$ cat src/rtl/french_pkg.sv
// Shared types and helpers for the french enemy step scheduler and mover.
package french_pkg;

  typedef enum logic [1:0] {
    IDLE   = 2'd0,
    RUN    = 2'd1,
    FROZEN = 2'd2
  } sched_state_t;

  localparam logic [15:0] LFSR_TAPS = 16'hB400;

  // Direction code map shared with the mover: code[3:2] selects the direction.
  typedef enum logic [1:0] {
    DIR_UP    = 2'd0,
    DIR_DOWN  = 2'd1,
    DIR_RIGHT = 2'd2,
    DIR_LEFT  = 2'd3
  } dir_t;

  function automatic dir_t dir_of(input logic [3:0] code);
    return dir_t'(code[3:2]);
  endfunction

  // Frames per step, clamped so higher levels never reach a zero or negative period.
  function automatic logic signed [5:0] calc_period(input int base, input int step,
                                                    input logic [1:0] level);
    int p;
    p = base - int'(level) * step;
    if (p < 1) p = 1;
    return 6'(p);
  endfunction

endpackage

$ cat src/rtl/french_step_scheduler_lfsr16.sv
// 16-bit Galois LFSR, free-running every clock; recovers from the all-zero lock-up state.
module lfsr16
  import french_pkg::*;
(
  input  logic        CLK,
  input  logic        RESETn,
  input  logic [15:0] seed,
  output logic [15:0] q
);

  logic [15:0] q_q, q_d;

  always_comb begin
    if (q_q == 16'h0) begin
      q_d = seed;
    end else begin
      q_d = {1'b0, q_q[15:1]} ^ (q_q[0] ? LFSR_TAPS : 16'h0);
    end
  end

  always_ff @(posedge CLK or negedge RESETn) begin
    if (!RESETn) begin
      q_q <= seed;
    end else begin
      q_q <= q_d;
    end
  end

  assign q = q_q;

endmodule

$ cat src/rtl/french_step_scheduler.sv
// Paces the french enemy mover: frame-counted step strobe, random direction code, freeze window.
module french_step_scheduler
  import french_pkg::*;
#(
  parameter logic [15:0] SEED          = 16'hACE1,
  parameter int unsigned BASE_PERIOD   = 8,
  parameter int unsigned LEVEL_STEP    = 2,
  parameter int unsigned FREEZE_FRAMES = 30
) (
  input  logic       CLK,
  input  logic       RESETn,
  input  logic       startOfFrame,
  input  logic       enable,
  input  logic       freeze,
  input  logic [1:0] level,
  output logic       timer_done,
  output logic [3:0] random,
  output logic       frozen
);

  localparam logic [4:0] FreezeLast = 5'(FREEZE_FRAMES - 1);

  sched_state_t      state_q, state_d;
  logic [4:0]        frame_cnt_q, frame_cnt_d;
  logic [4:0]        frz_cnt_q, frz_cnt_d;
  logic              timer_done_q, timer_done_d;
  logic [3:0]        random_q, random_d;
  logic              frozen_q, frozen_d;
  logic [15:0]       lfsr_q;
  logic signed [5:0] period;
  logic              at_period;
  logic              unused_lfsr;

  lfsr16 u_lfsr (
    .CLK    (CLK),
    .RESETn (RESETn),
    .seed   (SEED),
    .q      (lfsr_q)
  );

  assign unused_lfsr = ^lfsr_q[15:4];

  always_comb begin
    period    = calc_period(int'(BASE_PERIOD), int'(LEVEL_STEP), level);
    // >= rather than == so a level raise fires on the next frame instead of wrapping.
    at_period = $signed({1'b0, frame_cnt_q}) >= (period - 6'sd1);

    state_d      = state_q;
    frame_cnt_d  = frame_cnt_q;
    frz_cnt_d    = frz_cnt_q;
    timer_done_d = 1'b0;

    if (!enable) begin
      state_d     = IDLE;
      frame_cnt_d = '0;
      frz_cnt_d   = '0;
    end else begin
      case (state_q)
        IDLE: state_d = RUN;
        RUN: begin
          if (freeze) begin
            state_d   = FROZEN;
            frz_cnt_d = '0;
          end else if (startOfFrame) begin
            if (at_period) begin
              timer_done_d = 1'b1;
              frame_cnt_d  = '0;
            end else begin
              frame_cnt_d = frame_cnt_q + 5'd1;
            end
          end
        end
        FROZEN: begin
          if (startOfFrame && (frz_cnt_q == FreezeLast)) begin
            state_d   = RUN;
            frz_cnt_d = '0;
          end else if (freeze) begin
            frz_cnt_d = '0;
          end else if (startOfFrame) begin
            frz_cnt_d = frz_cnt_q + 5'd1;
          end
        end
        default: state_d = IDLE;
      endcase
    end

    random_d = timer_done_d ? lfsr_q[3:0] : random_q;
    frozen_d = (state_d == FROZEN);
  end

  always_ff @(posedge CLK or negedge RESETn) begin
    if (!RESETn) begin
      state_q      <= IDLE;
      frame_cnt_q  <= '0;
      frz_cnt_q    <= '0;
      timer_done_q <= 1'b0;
      random_q     <= '0;
      frozen_q     <= 1'b0;
    end else begin
      state_q      <= state_d;
      frame_cnt_q  <= frame_cnt_d;
      frz_cnt_q    <= frz_cnt_d;
      timer_done_q <= timer_done_d;
      random_q     <= random_d;
      frozen_q     <= frozen_d;
    end
  end

  assign timer_done = timer_done_q;
  assign random     = random_q;
  assign frozen     = frozen_q;

endmodule
$ cat config.mk
export PLATFORM = asap7
export DESIGN_NAME = french_step_scheduler
export DESIGN_NICKNAME = d
export VERILOG_FILES = /design/src/rtl/french_pkg.sv /design/src/rtl/french_step_scheduler_lfsr16.sv /design/src/rtl/french_step_scheduler.sv
export SDC_FILE = /design/constraint.sdc
export NUM_CORES = 1
export LEC_CHECK = 0
export BUFFER_PORTS_ARGS = -buffer_cell BUFx2_ASAP7_75t_R
export CORE_ASPECT_RATIO = 0.8
export CORE_UTILIZATION = 30
export CORNER = WC
export CTS_BUF_LIST = BUFx16f_ASAP7_75t_R
export DETAILED_ROUTE_END_ITERATION = 10
export HOLD_SLACK_MARGIN = 10.0
export SYNTH_ARGS = -nofsm -noshare
export SYNTH_HDL_FRONTEND = slang
export SYNTH_SLANG_ARGS = --single-unit
$ cat constraint.sdc
# times in ps, capacitances in fF
create_clock -name CLK -period 430 [get_ports CLK]
set_input_delay 86 -clock CLK [delete_from_list [all_inputs] [get_ports CLK]]
set_output_delay 86 -clock CLK [all_outputs]
set_load 5 [all_outputs]
==> results of run 1 <==
[layer usage]
layer | track usage [%] | vias to the layer above
M1 | - | 584
M2 | 10.78 | 851
M3 | 7.094 | 71
M4 | 1.817 | 13
M5 | 2.213 | 0
M6 | 0 | 0
M7 | 0 | -
[power by group]
part	total, mW	internal (mW)	switching (mW)
registers	0.0482	0.0469	0.00128
clock network	0.0914	0.0634	0.0280
logic	0.0139	0.00495	0.00881
total	0.154	0.115	0.0380
[worst max-delay path: stages (launching register included)]
cell	delay [ps]
DFFASRHQNx1_ASAP7_75t_R	114
INVx1_ASAP7_75t_R	49
AND4x1_ASAP7_75t_R	82
AND3x1_ASAP7_75t_R	49
AO221x1_ASAP7_75t_R	37
[sequential cells by signal (all words and copies together), names as in the netlist]
signal / flops
u_lfsr.q: 16
frz_cnt_q: 5
random: 4
frame_cnt_q: 3
frozen: 1
state_q: 1
timer_done: 1
[cell families after synthesis]
logic type	share of synthesized area, %
xor+xnor	2.769
simple gates	19.26
fa+ha+maj	0.5664
flops	50.72
buf+inv	8.622
compound gates	17.87
other cells	0.1888
[how the worst max path moves through the flow]
stage / startpoint / end
global placement: frz_cnt_q[3] / state_q[0]
floorplan: frozen / random[0]
CTS: state_q[0] / frame_cnt_q[1]
global route: state_q[0] / frame_cnt_q[1]
finish: state_q[0] / frame_cnt_q[1]
detailed placement: state_q[0] / frame_cnt_q[1]
[metrics by stage]
stage	std cells	setup slack (ps)
after global placement	247	69.44
final	254	63.11
after floorplan	185	60.31
after global routing	254	50.38
after CTS	254	63.68
after detailed placement	247	66.29
[layout by cell type (no fill, tap or decap), types with 3 or more instances in the layout]
| cell | Yosys | layout |
|---|---|---|
| BUFx16f_ASAP7_75t_R | 0 | 5 |
| OA211x2_ASAP7_75t_R | 6 | 6 |
| AND5x1_ASAP7_75t_R | 3 | 3 |
| TIEHIx1_ASAP7_75t_R | 1 | 31 |
| INVx1_ASAP7_75t_R | 27 | 27 |
| NOR2x1_ASAP7_75t_R | 4 | 4 |
| OR3x1_ASAP7_75t_R | 6 | 6 |
| AND2x2_ASAP7_75t_R | 4 | 4 |
| AO21x1_ASAP7_75t_R | 21 | 21 |
| DFFASRHQNx1_ASAP7_75t_R | 31 | 31 |
| AND4x1_ASAP7_75t_R | 9 | 9 |
| BUFx2_ASAP7_75t_R | 2 | 12 |
| XOR2x2_ASAP7_75t_R | 4 | 4 |
| AND3x1_ASAP7_75t_R | 8 | 8 |
| AO211x2_ASAP7_75t_R | 3 | 3 |
| NAND2x1_ASAP7_75t_R | 8 | 8 |
[final cells by class]
type | instances | area share [%]
Tap cell | 56 | 5.836
Tie cell | 31 | 4.846
Timing Repair Buffer | 12 | 3.127
Clock inverter | 2 | 0.4169
Inverter | 28 | 4.534
Multi-Input combinational cell | 89 | 33.51
Clock buffer | 5 | 5.732
Sequential cell | 31 | 42.00
==> metrics.json, run 1 <==
{
  "grt_max_degree": {"value": 32},
  "dpl-instance-area": {"value": 26.26, "unit": "um2"},
  "worst_hold_path.num_cells": {"value": 1},
  "nets": {"value": 205},
  "async_flop_share": {"value": 100.0, "unit": "%"},
  "diodes": {"value": 0},
  "path_class": {"value": "reg -> reg"},
  "cts_hold_repair.buffers": {"value": 0},
  "fillers": {"value": 363},
  "worst_ep_arrival_time": {"value": 387, "unit": "ps"},
  "clock_latency": {"value": 55, "unit": "ps"},
  "gr-total-overflow": {"value": 0},
  "status": {"value": "finished clean"},
  "die-height": {"value": 9.860, "unit": "um"},
  "area_of_the_die": {"value": 116.6, "unit": "um2"},
  "clock_tree.buffer_depth": {"value": 2},
  "leakage": {"value": 277.4, "unit": "nW"},
  "grt_pass1_vias": {"value": 1358},
  "routabilityCongestion": {"value": 0.4863},
  "fin_hold_ws": {"value": 74.23, "unit": "ps"},
  "die_w": {"value": 11.83, "unit": "um"},
  "r2r_start": {"value": "state_q[0]"},
  "synth_seq_cells": {"value": 31},
  "timing_worst_slew_pin_value": {"value": 226.0, "unit": "ps"},
  "via_cell_ratio": {"value": 5.980},
  "synthesis.instances": {"value": 155},
  "wirelength_m2": {"value": 179, "unit": "um"},
  "area_growth": {"value": 20.77, "unit": "%"},
  "crit_path_end_kind": {"value": "flop"},
  "finish.utilization": {"value": 37.87, "unit": "%"},
  "detail_route.iter0.violations": {"value": 48},
  "ant_nets": {"value": 0},
  "post_synth_num_cell_types": {"value": 27},
  "max-cap-violations": {"value": 0},
  "synth_largest_type_area_fraction": {"value": 50.72, "unit": "%"},
  "grt_usage": {"value": 4.392, "unit": "%"},
  "timing.hold.worst_endpoint": {"value": "u_lfsr.q[3]"},
  "post-route-drc-count": {"value": 0},
  "finalWorstPathRequiredPeriod": {"value": 366.9, "unit": "ps"},
  "finalInstanceArea": {"value": 27.98, "unit": "um2"},
  "powerDensity": {"value": 5487, "unit": "nW/um2"},
  "fp-row-count": {"value": 28},
  "area.sequential": {"value": 11.75, "unit": "um2"},
  "synth_top_cells_by_count": {"value": "DFFASRHQNx1_ASAP7_75t_R (31), INVx1_ASAP7_75t_R (27), AO21x1_ASAP7_75t_R (21)"},
  "required_time_worst_endpoint": {"value": 450, "unit": "ps"},
  "detailroute.wirelength.m4": {"value": 29, "unit": "um"},
  "hold_path_class": {"value": "reg -> reg"},
  "timing.fmax": {"value": 2.726, "unit": "GHz"},
  "m3_length": {"value": 165, "unit": "um"},
  "layout-drive-gt1-share": {"value": 21.72, "unit": "%"},
  "synth.cell_area": {"value": 23.17, "unit": "um2"},
  "cts_tree": {"value": "done"},
  "floorplan.io_pins": {"value": 13},
  "clock-sinks": {"value": 31},
  "cts-resized-gates": {"value": 0},
  "post-dp-hpwl": {"value": 283, "unit": "um"},
  "crit-reg2reg-capture": {"value": "frame_cnt_q[1]"},
  "ys.flop_type": {"value": "DFFASRHQNx1_ASAP7_75t_R"},
  "drt_first_pass_iters": {"value": 3},
  "io_buffer_count": {"value": 12},
  "synth_area_leaders": {"value": "DFFASRHQNx1_ASAP7_75t_R (51%), AO21x1_ASAP7_75t_R (7.9%), INVx1_ASAP7_75t_R (5.1%)"},
  "setup-tns-final": {"value": 0, "unit": "ps"},
  "route.vias.total": {"value": 1519},
  "top_signal_layer_used": {"value": "M5"},
  "initial_utilization": {"value": 31.35, "unit": "%"},
  "worst-r2r-setup-slack": {"value": 63, "unit": "ps"},
  "yosysMostFrequentCell": {"value": "DFFASRHQNx1_ASAP7_75t_R"},
  "clk_pin_slew": {"value": 14, "unit": "ps"},
  "wire_length_of_the_first_global_routing_pass": {"value": 638, "unit": "um"},
  "worstHoldStart": {"value": "u_lfsr.q[4]"},
  "timing.max_slew.rel_slack": {"value": 29.37, "unit": "%"},
  "cts_root_buf": {"value": "BUFx16f_ASAP7_75t_R"},
  "synth.yosys.warnings": {"value": 1},
  "finalPower": {"value": 153.5, "unit": "uW"},
  "finalSetupViolations": {"value": 0},
  "multi_input_area": {"value": 9.375, "unit": "um2"},
  "routed_wire_length_per_instance": {"value": 1.535, "unit": "um"},
  "timing.final.hold_violations": {"value": 0},
  "drt_wl_total": {"value": 390, "unit": "um"},
  "period_share": {"value": 85.32, "unit": "%"},
  "worstPathMaxFanout": {"value": 7},
  "slew_violations": {"value": 0},
  "synth_sequential_area_ratio": {"value": 50.72, "unit": "%"},
  "rsz0062_at_grt": {"value": "no"},
  "post-cts-setup-buffers": {"value": 0},
  "r2r_cells": {"value": 4},
  "vdd.ir_drop.worst": {"value": 1.652, "unit": "mV"},
  "postSynthAreaPerCell": {"value": 0.1495, "unit": "um2"},
  "synth_area_leader_cell": {"value": "DFFASRHQNx1_ASAP7_75t_R"},
  "core_region_area": {"value": 73.89, "unit": "um2"},
  "timing.critical_path.from_type": {"value": "flop"},
  "finClkSkew": {"value": 3.048, "unit": "ps"},
  "cts_buffers": {"value": 5},
  "ctsHtreeMaxLevel": {"value": 2}
}
(Power assumes the default switching activity.)
==> inputs of run 2 (changes only) <==
--- a/config.mk
+++ b/config.mk
@@ -5,7 +5,8 @@
 export SDC_FILE = /design/constraint.sdc
 export NUM_CORES = 1
 export LEC_CHECK = 0
-export BUFFER_PORTS_ARGS = -buffer_cell BUFx2_ASAP7_75t_R
+export ABC_AREA = 1
+export BUFFER_PORTS_ARGS = -buffer_cell BUFx3_ASAP7_75t_R
 export CORE_ASPECT_RATIO = 0.8
 export CORE_UTILIZATION = 30
 export CORNER = WC
==> metrics.json, run 2 <==
{
  "status": {"value": "finished clean", "change": "unchanged"},
  "clock_latency": {"value": 54, "unit": "ps", "change": "was 55 ps"},
  "clock_tree.buffer_depth": {"value": 2, "change": "unchanged"},
  "fin_hold_ws": {"value": 55.36, "unit": "ps", "change": "was 74.23 ps"},
  "worst_ep_arrival_time": {"value": 399, "unit": "ps", "change": "was 387 ps"},
  "layout-drive-gt1-share": {"value": 20.00, "unit": "%", "change": "was 21.72%"},
  "required_time_worst_endpoint": {"value": 450, "unit": "ps", "change": "about the same"},
  "finalSetupViolations": {"value": 0, "change": "unchanged"},
  "postSynthAreaPerCell": {"value": 0.1524, "unit": "um2", "change": "was 0.1495 um2"},
  "rsz0062_at_grt": {"value": "no", "change": "unchanged"},
  "path_class": {"value": "reg -> reg", "change": "unchanged"},
  "r2r_cells": {"value": 7, "change": "was 4"},
  "synthesis.instances": {"value": 147, "change": "was 155"},
  "synth_top_cells_by_count": {"value": "DFFASRHQNx1_ASAP7_75t_R (31), INVx1_ASAP7_75t_R (26), NAND2x1_ASAP7_75t_R (24)", "change": "was DFFASRHQNx1_ASAP7_75t_R (31), INVx1_ASAP7_75t_R (27), AO21x1_ASAP7_75t_R (21)"},
  "finClkSkew": {"value": 2.742, "unit": "ps", "change": "was 3.048 ps"},
  "cellInternalPower": {"value": 137.0, "unit": "uW", "change": "was 115.2 uW"},
  "wire_length_of_the_first_global_routing_pass": {"value": 538, "unit": "um", "change": "was 638 um"},
  "synth.cell_area": {"value": 22.41, "unit": "um2", "change": "was 23.17 um2"},
  "vdd.ir_drop.worst": {"value": 2.558, "unit": "mV", "change": "was 1.652 mV"},
  "leakage": {"value": 269.9, "unit": "nW", "change": "was 277.4 nW"},
  "crit_path_end_kind": {"value": "flop", "change": "unchanged"},
  "timing_worst_slew_pin_value": {"value": 154.0, "unit": "ps", "change": "was 226.0 ps"},
  "powerDensity": {"value": 6991, "unit": "nW/um2", "change": "was 5487 nW/um2"},
  "initial_utilization": {"value": 30.84, "unit": "%", "change": "was 31.35%"},
  "core_region_area": {"value": 72.67, "unit": "um2", "change": "was 73.89 um2"},
  "power.share.clock": {"value": 47.5, "unit": "%", "change": "was 59.5%"},
  "post-dp-hpwl": {"value": 225.5, "unit": "um", "change": "was 283 um"},
  "yosysMostFrequentCell": {"value": "DFFASRHQNx1_ASAP7_75t_R", "change": "unchanged"},
  "grt_pass1_vias": {"value": 1179, "change": "was 1,358"},
  "clock-sinks": {"value": 31, "change": "unchanged"},
  "floorplan.io_pins": {"value": 13, "change": "unchanged"},
  "clk_pin_slew": {"value": 14, "unit": "ps", "change": "about the same"},
  "crit-reg2reg-capture": {"value": "frz_cnt_q[0]", "change": "was frame_cnt_q[1]"},
  "drt_first_pass_iters": {"value": 2, "change": "was 3"},
  "routabilityCongestion": {"value": 0.5468, "change": "was 0.4863"},
  "area_of_the_die": {"value": 113.5, "unit": "um2", "change": "was 116.6 um2"},
  "grt_usage": {"value": 3.642, "unit": "%", "change": "was 4.392%"},
  "synth_largest_type_area_fraction": {"value": 52.44, "unit": "%", "change": "was 50.72%"},
  "power_spent_charging_and_discharging_nets": {"value": 57.67, "unit": "uW", "change": "was 38.03 uW"},
  "route.vias.total": {"value": 1293, "change": "was 1,519"},
  "finalWorstPathRequiredPeriod": {"value": 378.3, "unit": "ps", "change": "was 366.9 ps"},
  "nets": {"value": 201, "change": "was 205"},
  "slew_violations": {"value": 0, "change": "unchanged"},
  "ant_nets": {"value": 0, "change": "unchanged"},
  "async_flop_share": {"value": 100.0, "unit": "%", "change": "unchanged"},
  "cts-resized-gates": {"value": 0, "change": "unchanged"},
  "timing.fmax": {"value": 2.643, "unit": "GHz", "change": "was 2.726 GHz"},
  "worst-r2r-setup-slack": {"value": 52, "unit": "ps", "change": "was 63 ps"},
  "timing.critical_path.from_type": {"value": "flop", "change": "unchanged"},
  "timing.final.ws_setup": {"value": 51.66, "unit": "ps", "change": "was 63.11 ps"},
  "detail_route.iter0.violations": {"value": 73, "change": "was 48"},
  "drt_wl_total": {"value": 309, "unit": "um", "change": "was 390 um"},
  "m3_length": {"value": 142, "unit": "um", "change": "was 165 um"},
  "dpl-instance-area": {"value": 26.11, "unit": "um2", "change": "was 26.26 um2"},
  "worstPathMaxFanout": {"value": 6, "change": "was 7"},
  "timing.final.hold_violations": {"value": 0, "change": "unchanged"},
  "ys.flop_type": {"value": "DFFASRHQNx1_ASAP7_75t_R", "change": "unchanged"},
  "synth_area_leaders": {"value": "DFFASRHQNx1_ASAP7_75t_R (52%), NAND2x1_ASAP7_75t_R (9.4%), OAI21x1_ASAP7_75t_R (5.7%)", "change": "was DFFASRHQNx1_ASAP7_75t_R (51%), AO21x1_ASAP7_75t_R (7.9%), INVx1_ASAP7_75t_R (5.1%)"},
  "combinationalPowerShare": {"value": 18.6, "unit": "%", "change": "was 9.1%"},
  "cts_tree": {"value": "done", "change": "unchanged"},
  "cts_buffers": {"value": 5, "change": "unchanged"},
  "synth_sequential_area_ratio": {"value": 52.44, "unit": "%", "change": "was 50.72%"},
  "post_synth_num_cell_types": {"value": 21, "change": "was 27"},
  "finalInstanceArea": {"value": 27.88, "unit": "um2", "change": "was 27.98 um2"},
  "worst_slack_at_placement": {"value": 53.96, "unit": "ps", "change": "was 66.29 ps"},
  "synth_seq_cells": {"value": 31, "change": "unchanged"},
  "layout.cells.most_common_list": {"value": "DFFASRHQNx1_ASAP7_75t_R (31), TIEHIx1_ASAP7_75t_R (31), INVx1_ASAP7_75t_R (27)", "change": "unchanged"},
  "area_growth": {"value": 24.40, "unit": "%", "change": "was 20.77%"},
  "hold_path_class": {"value": "in -> async", "change": "was reg -> reg"},
  "sequentialPowerShare": {"value": 33.9, "unit": "%", "change": "was 31.4%"},
  "max-cap-violations": {"value": 0, "change": "unchanged"},
  "synth_area_leader_cell": {"value": "DFFASRHQNx1_ASAP7_75t_R", "change": "unchanged"},
  "via_cell_ratio": {"value": 5.151, "change": "was 5.980"},
  "fillers": {"value": 360, "change": "was 363"},
  "io_buffer_count": {"value": 12, "change": "unchanged"},
  "post-route-drc-count": {"value": 0, "change": "unchanged"},
  "diodes": {"value": 0, "change": "unchanged"},
  "wirelength_m2": {"value": 138, "unit": "um", "change": "was 179 um"},
  "post-cts-setup-buffers": {"value": 0, "change": "unchanged"},
  "routed_wire_length_per_instance": {"value": 1.231, "unit": "um", "change": "was 1.535 um"},
  "cts_hold_repair.buffers": {"value": 0, "change": "unchanged"},
  "fp-row-count": {"value": 28, "change": "unchanged"},
  "timing.max_slew.rel_slack": {"value": 51.88, "unit": "%", "change": "was 29.37%"},
  "gr-total-overflow": {"value": 0, "change": "unchanged"},
  "grt_max_degree": {"value": 32, "change": "unchanged"},
  "cts_root_buf": {"value": "BUFx16f_ASAP7_75t_R", "change": "unchanged"},
  "ctsHtreeMaxLevel": {"value": 2, "change": "unchanged"},
  "finalPower": {"value": 194.9, "unit": "uW", "change": "was 153.5 uW"},
  "synth.yosys.warnings": {"value": 1, "change": "unchanged"},
  "sw_frac_of_total": {"value": 29.59, "unit": "%", "change": "was 24.77%"},
  "die_w": {"value": 11.66, "unit": "um", "change": "was 11.83 um"},
  "detailroute.wirelength.m4": {"value": 19, "unit": "um", "change": "was 29 um"},
  "largest_register_ff_count": {"value": 16, "change": "unchanged"},
  "die-height": {"value": 9.730, "unit": "um", "change": "was 9.860 um"},
  "setup-tns-final": {"value": 0, "unit": "ps", "change": "unchanged"},
  "period_share": {"value": 87.98, "unit": "%", "change": "was 85.32%"},
  "r2r_start": {"value": "frz_cnt_q[4]", "change": "was state_q[0]"}
}
-- run 2: metal layers --
layer	up-vias	part of all wire [%]	global-route usage (%)
M1	513	-	-
M2	732	45	8.698
M3	36	46	6.220
M4	12	6.1	1.806
M5	0	2.9	1.271
M6	0	0	0
M7	-	0	0
-- run 2: power groups by stage --
stage	combinational [mW]	sequential, mW	clock [mW]
floorplan	0.0310	0.0648	0
global placement	0.0365	0.0669	0
detailed placement	0.0365	0.0670	0
CTS	0.0366	0.0663	0.0935
global route	0.0383	0.0666	0.0959
finish	0.0362	0.0661	0.0926
-- run 2: area by class of cell --
cell class	count	area, um2	share of cell area (%)
Tie cell	31	1.356	4.864
Timing Repair Buffer	13	1.123	4.027
Clock inverter	3	0.1604	0.5753
Sequential cell	31	11.75	42.15
Inverter	27	1.225	4.393
Multi-Input combinational cell	85	9.025	32.37
Tap cell	56	1.633	5.858
Clock buffer	5	1.604	5.753
-- run 2: kinds of logic after synthesis --
| kind of cell | count (synthesis) | share of synthesized area (%) |
|---|---|---|
| AO/OA/AOI/OAI | 24 | 11.71 |
| AND/OR/NAND/NOR | 55 | 24.27 |
| buffers and inverters | 30 | 7.092 |
| XOR/XNOR | 6 | 4.294 |
| other | 1 | 0.1952 |
| flip-flops | 31 | 52.44 |
-- run 2: worst max-delay path, cell delays in order, from the launching register on --
cell and delay (ps):
DFFASRHQNx1_ASAP7_75t_R 97, INVx1_ASAP7_75t_R 38, NAND3x1_ASAP7_75t_R 25, OAI21x1_ASAP7_75t_R 36, NOR2x1_ASAP7_75t_R 44, AOI21x1_ASAP7_75t_R 57
NAND2x1_ASAP7_75t_R 27, NAND2x1_ASAP7_75t_R 21
-- run 2: how the worst max path moves through the flow --
stage | start | to | depth (start not counted)
after floorplan | frozen | frz_cnt_q[0] | 6
after global placement | frz_cnt_q[4] | frz_cnt_q[0] | 7
after detailed placement | enable | frz_cnt_q[0] | 8
after CTS | frz_cnt_q[4] | frz_cnt_q[0] | 7
after global routing | frz_cnt_q[4] | frz_cnt_q[2] | 7
final | frz_cnt_q[4] | frz_cnt_q[0] | 7
-- run 2: metrics by stage --
step	std cells	utilization (%)
2_1_floorplan	177	-
3_3_place_gp	243	35.94
6_report	251	38.36
3_5_place_dp	243	35.94
4_1_cts	251	38.36
5_1_grt	251	38.36
==> inputs of run 3 (changes only) <==
--- a/config.mk
+++ b/config.mk
@@ -7,12 +7,12 @@
 export LEC_CHECK = 0
 export ABC_AREA = 1
 export BUFFER_PORTS_ARGS = -buffer_cell BUFx3_ASAP7_75t_R
-export CORE_ASPECT_RATIO = 0.8
-export CORE_UTILIZATION = 30
 export CORNER = WC
 export CTS_BUF_LIST = BUFx16f_ASAP7_75t_R
 export DETAILED_ROUTE_END_ITERATION = 10
 export HOLD_SLACK_MARGIN = 10.0
 export SYNTH_ARGS = -nofsm -noshare
 export SYNTH_HDL_FRONTEND = slang
+export SYNTH_HIERARCHICAL = 1
+export SYNTH_MINIMUM_KEEP_SIZE = 0
 export SYNTH_SLANG_ARGS = --single-unit
==> metrics.json, run 3 <==
{
  "yosysMostFrequentCell": {"value": "INVx1_ASAP7_75t_R", "change": "was DFFASRHQNx1_ASAP7_75t_R"},
  "synth_seq_cells": {"value": 15, "change": "was 31"},
  "async_flop_share": {"value": 100.0, "unit": "%", "change": "unchanged"},
  "tool.error": {"value": "ERROR: Found 16 problems in 'check -assert'."},
  "yosys.stat.chipArea": {"value": 20.03, "unit": "um2"},
  "ys.flop_type": {"value": "DFFASRHQNx1_ASAP7_75t_R", "change": "unchanged"},
  "synth_stat.cells": {"value": 175},
  "synth_area_leaders": {"value": "DFFASRHQNx1_ASAP7_75t_R (28%), OAI21x1_ASAP7_75t_R (13%), NAND2x1_ASAP7_75t_R (12%)", "change": "was DFFASRHQNx1_ASAP7_75t_R (52%), NAND2x1_ASAP7_75t_R (9.4%), OAI21x1_ASAP7_75t_R (5.7%)"},
  "synth.yosys.warnings": {"value": 0, "change": "was 1"},
  "stop_stage": {"value": "synthesis"},
  "synth_largest_type_area_fraction": {"value": 28.38, "unit": "%", "change": "was 52.44%"},
  "synth_sequential_area_ratio": {"value": 28.38, "unit": "%", "change": "was 52.44%"},
  "post_synth_num_cell_types": {"value": 25, "change": "was 21"},
  "synth_area_leader_cell": {"value": "DFFASRHQNx1_ASAP7_75t_R", "change": "unchanged"},
  "status": {"value": "aborted with a tool error", "change": "was finished clean"},
  "synth_top_cells_by_count": {"value": "INVx1_ASAP7_75t_R (46), NAND2x1_ASAP7_75t_R (27), OAI21x1_ASAP7_75t_R (22)", "change": "was DFFASRHQNx1_ASAP7_75t_R (31), INVx1_ASAP7_75t_R (26), NAND2x1_ASAP7_75t_R (24)"}
}
-- run 3: changes by cell type after synthesis, sizes merged, moves of 3 or more --
cell	before	now
AND4	5	0
OAI21	11	22
AOI21	7	4
INV	27	48
NOR2	11	22
DFFASRHQN	31	15
NAND2	24	30
-- run 3: cells by family after synthesis --
kind of cell	Yosys count	synth area share [%]
flip-flops	15	28.38
other	2	0.4367
XOR/XNOR	9	7.205
buffers and inverters	50	12.45
AO/OA/AOI/OAI	34	19.07
AND/OR/NAND/NOR	65	32.46
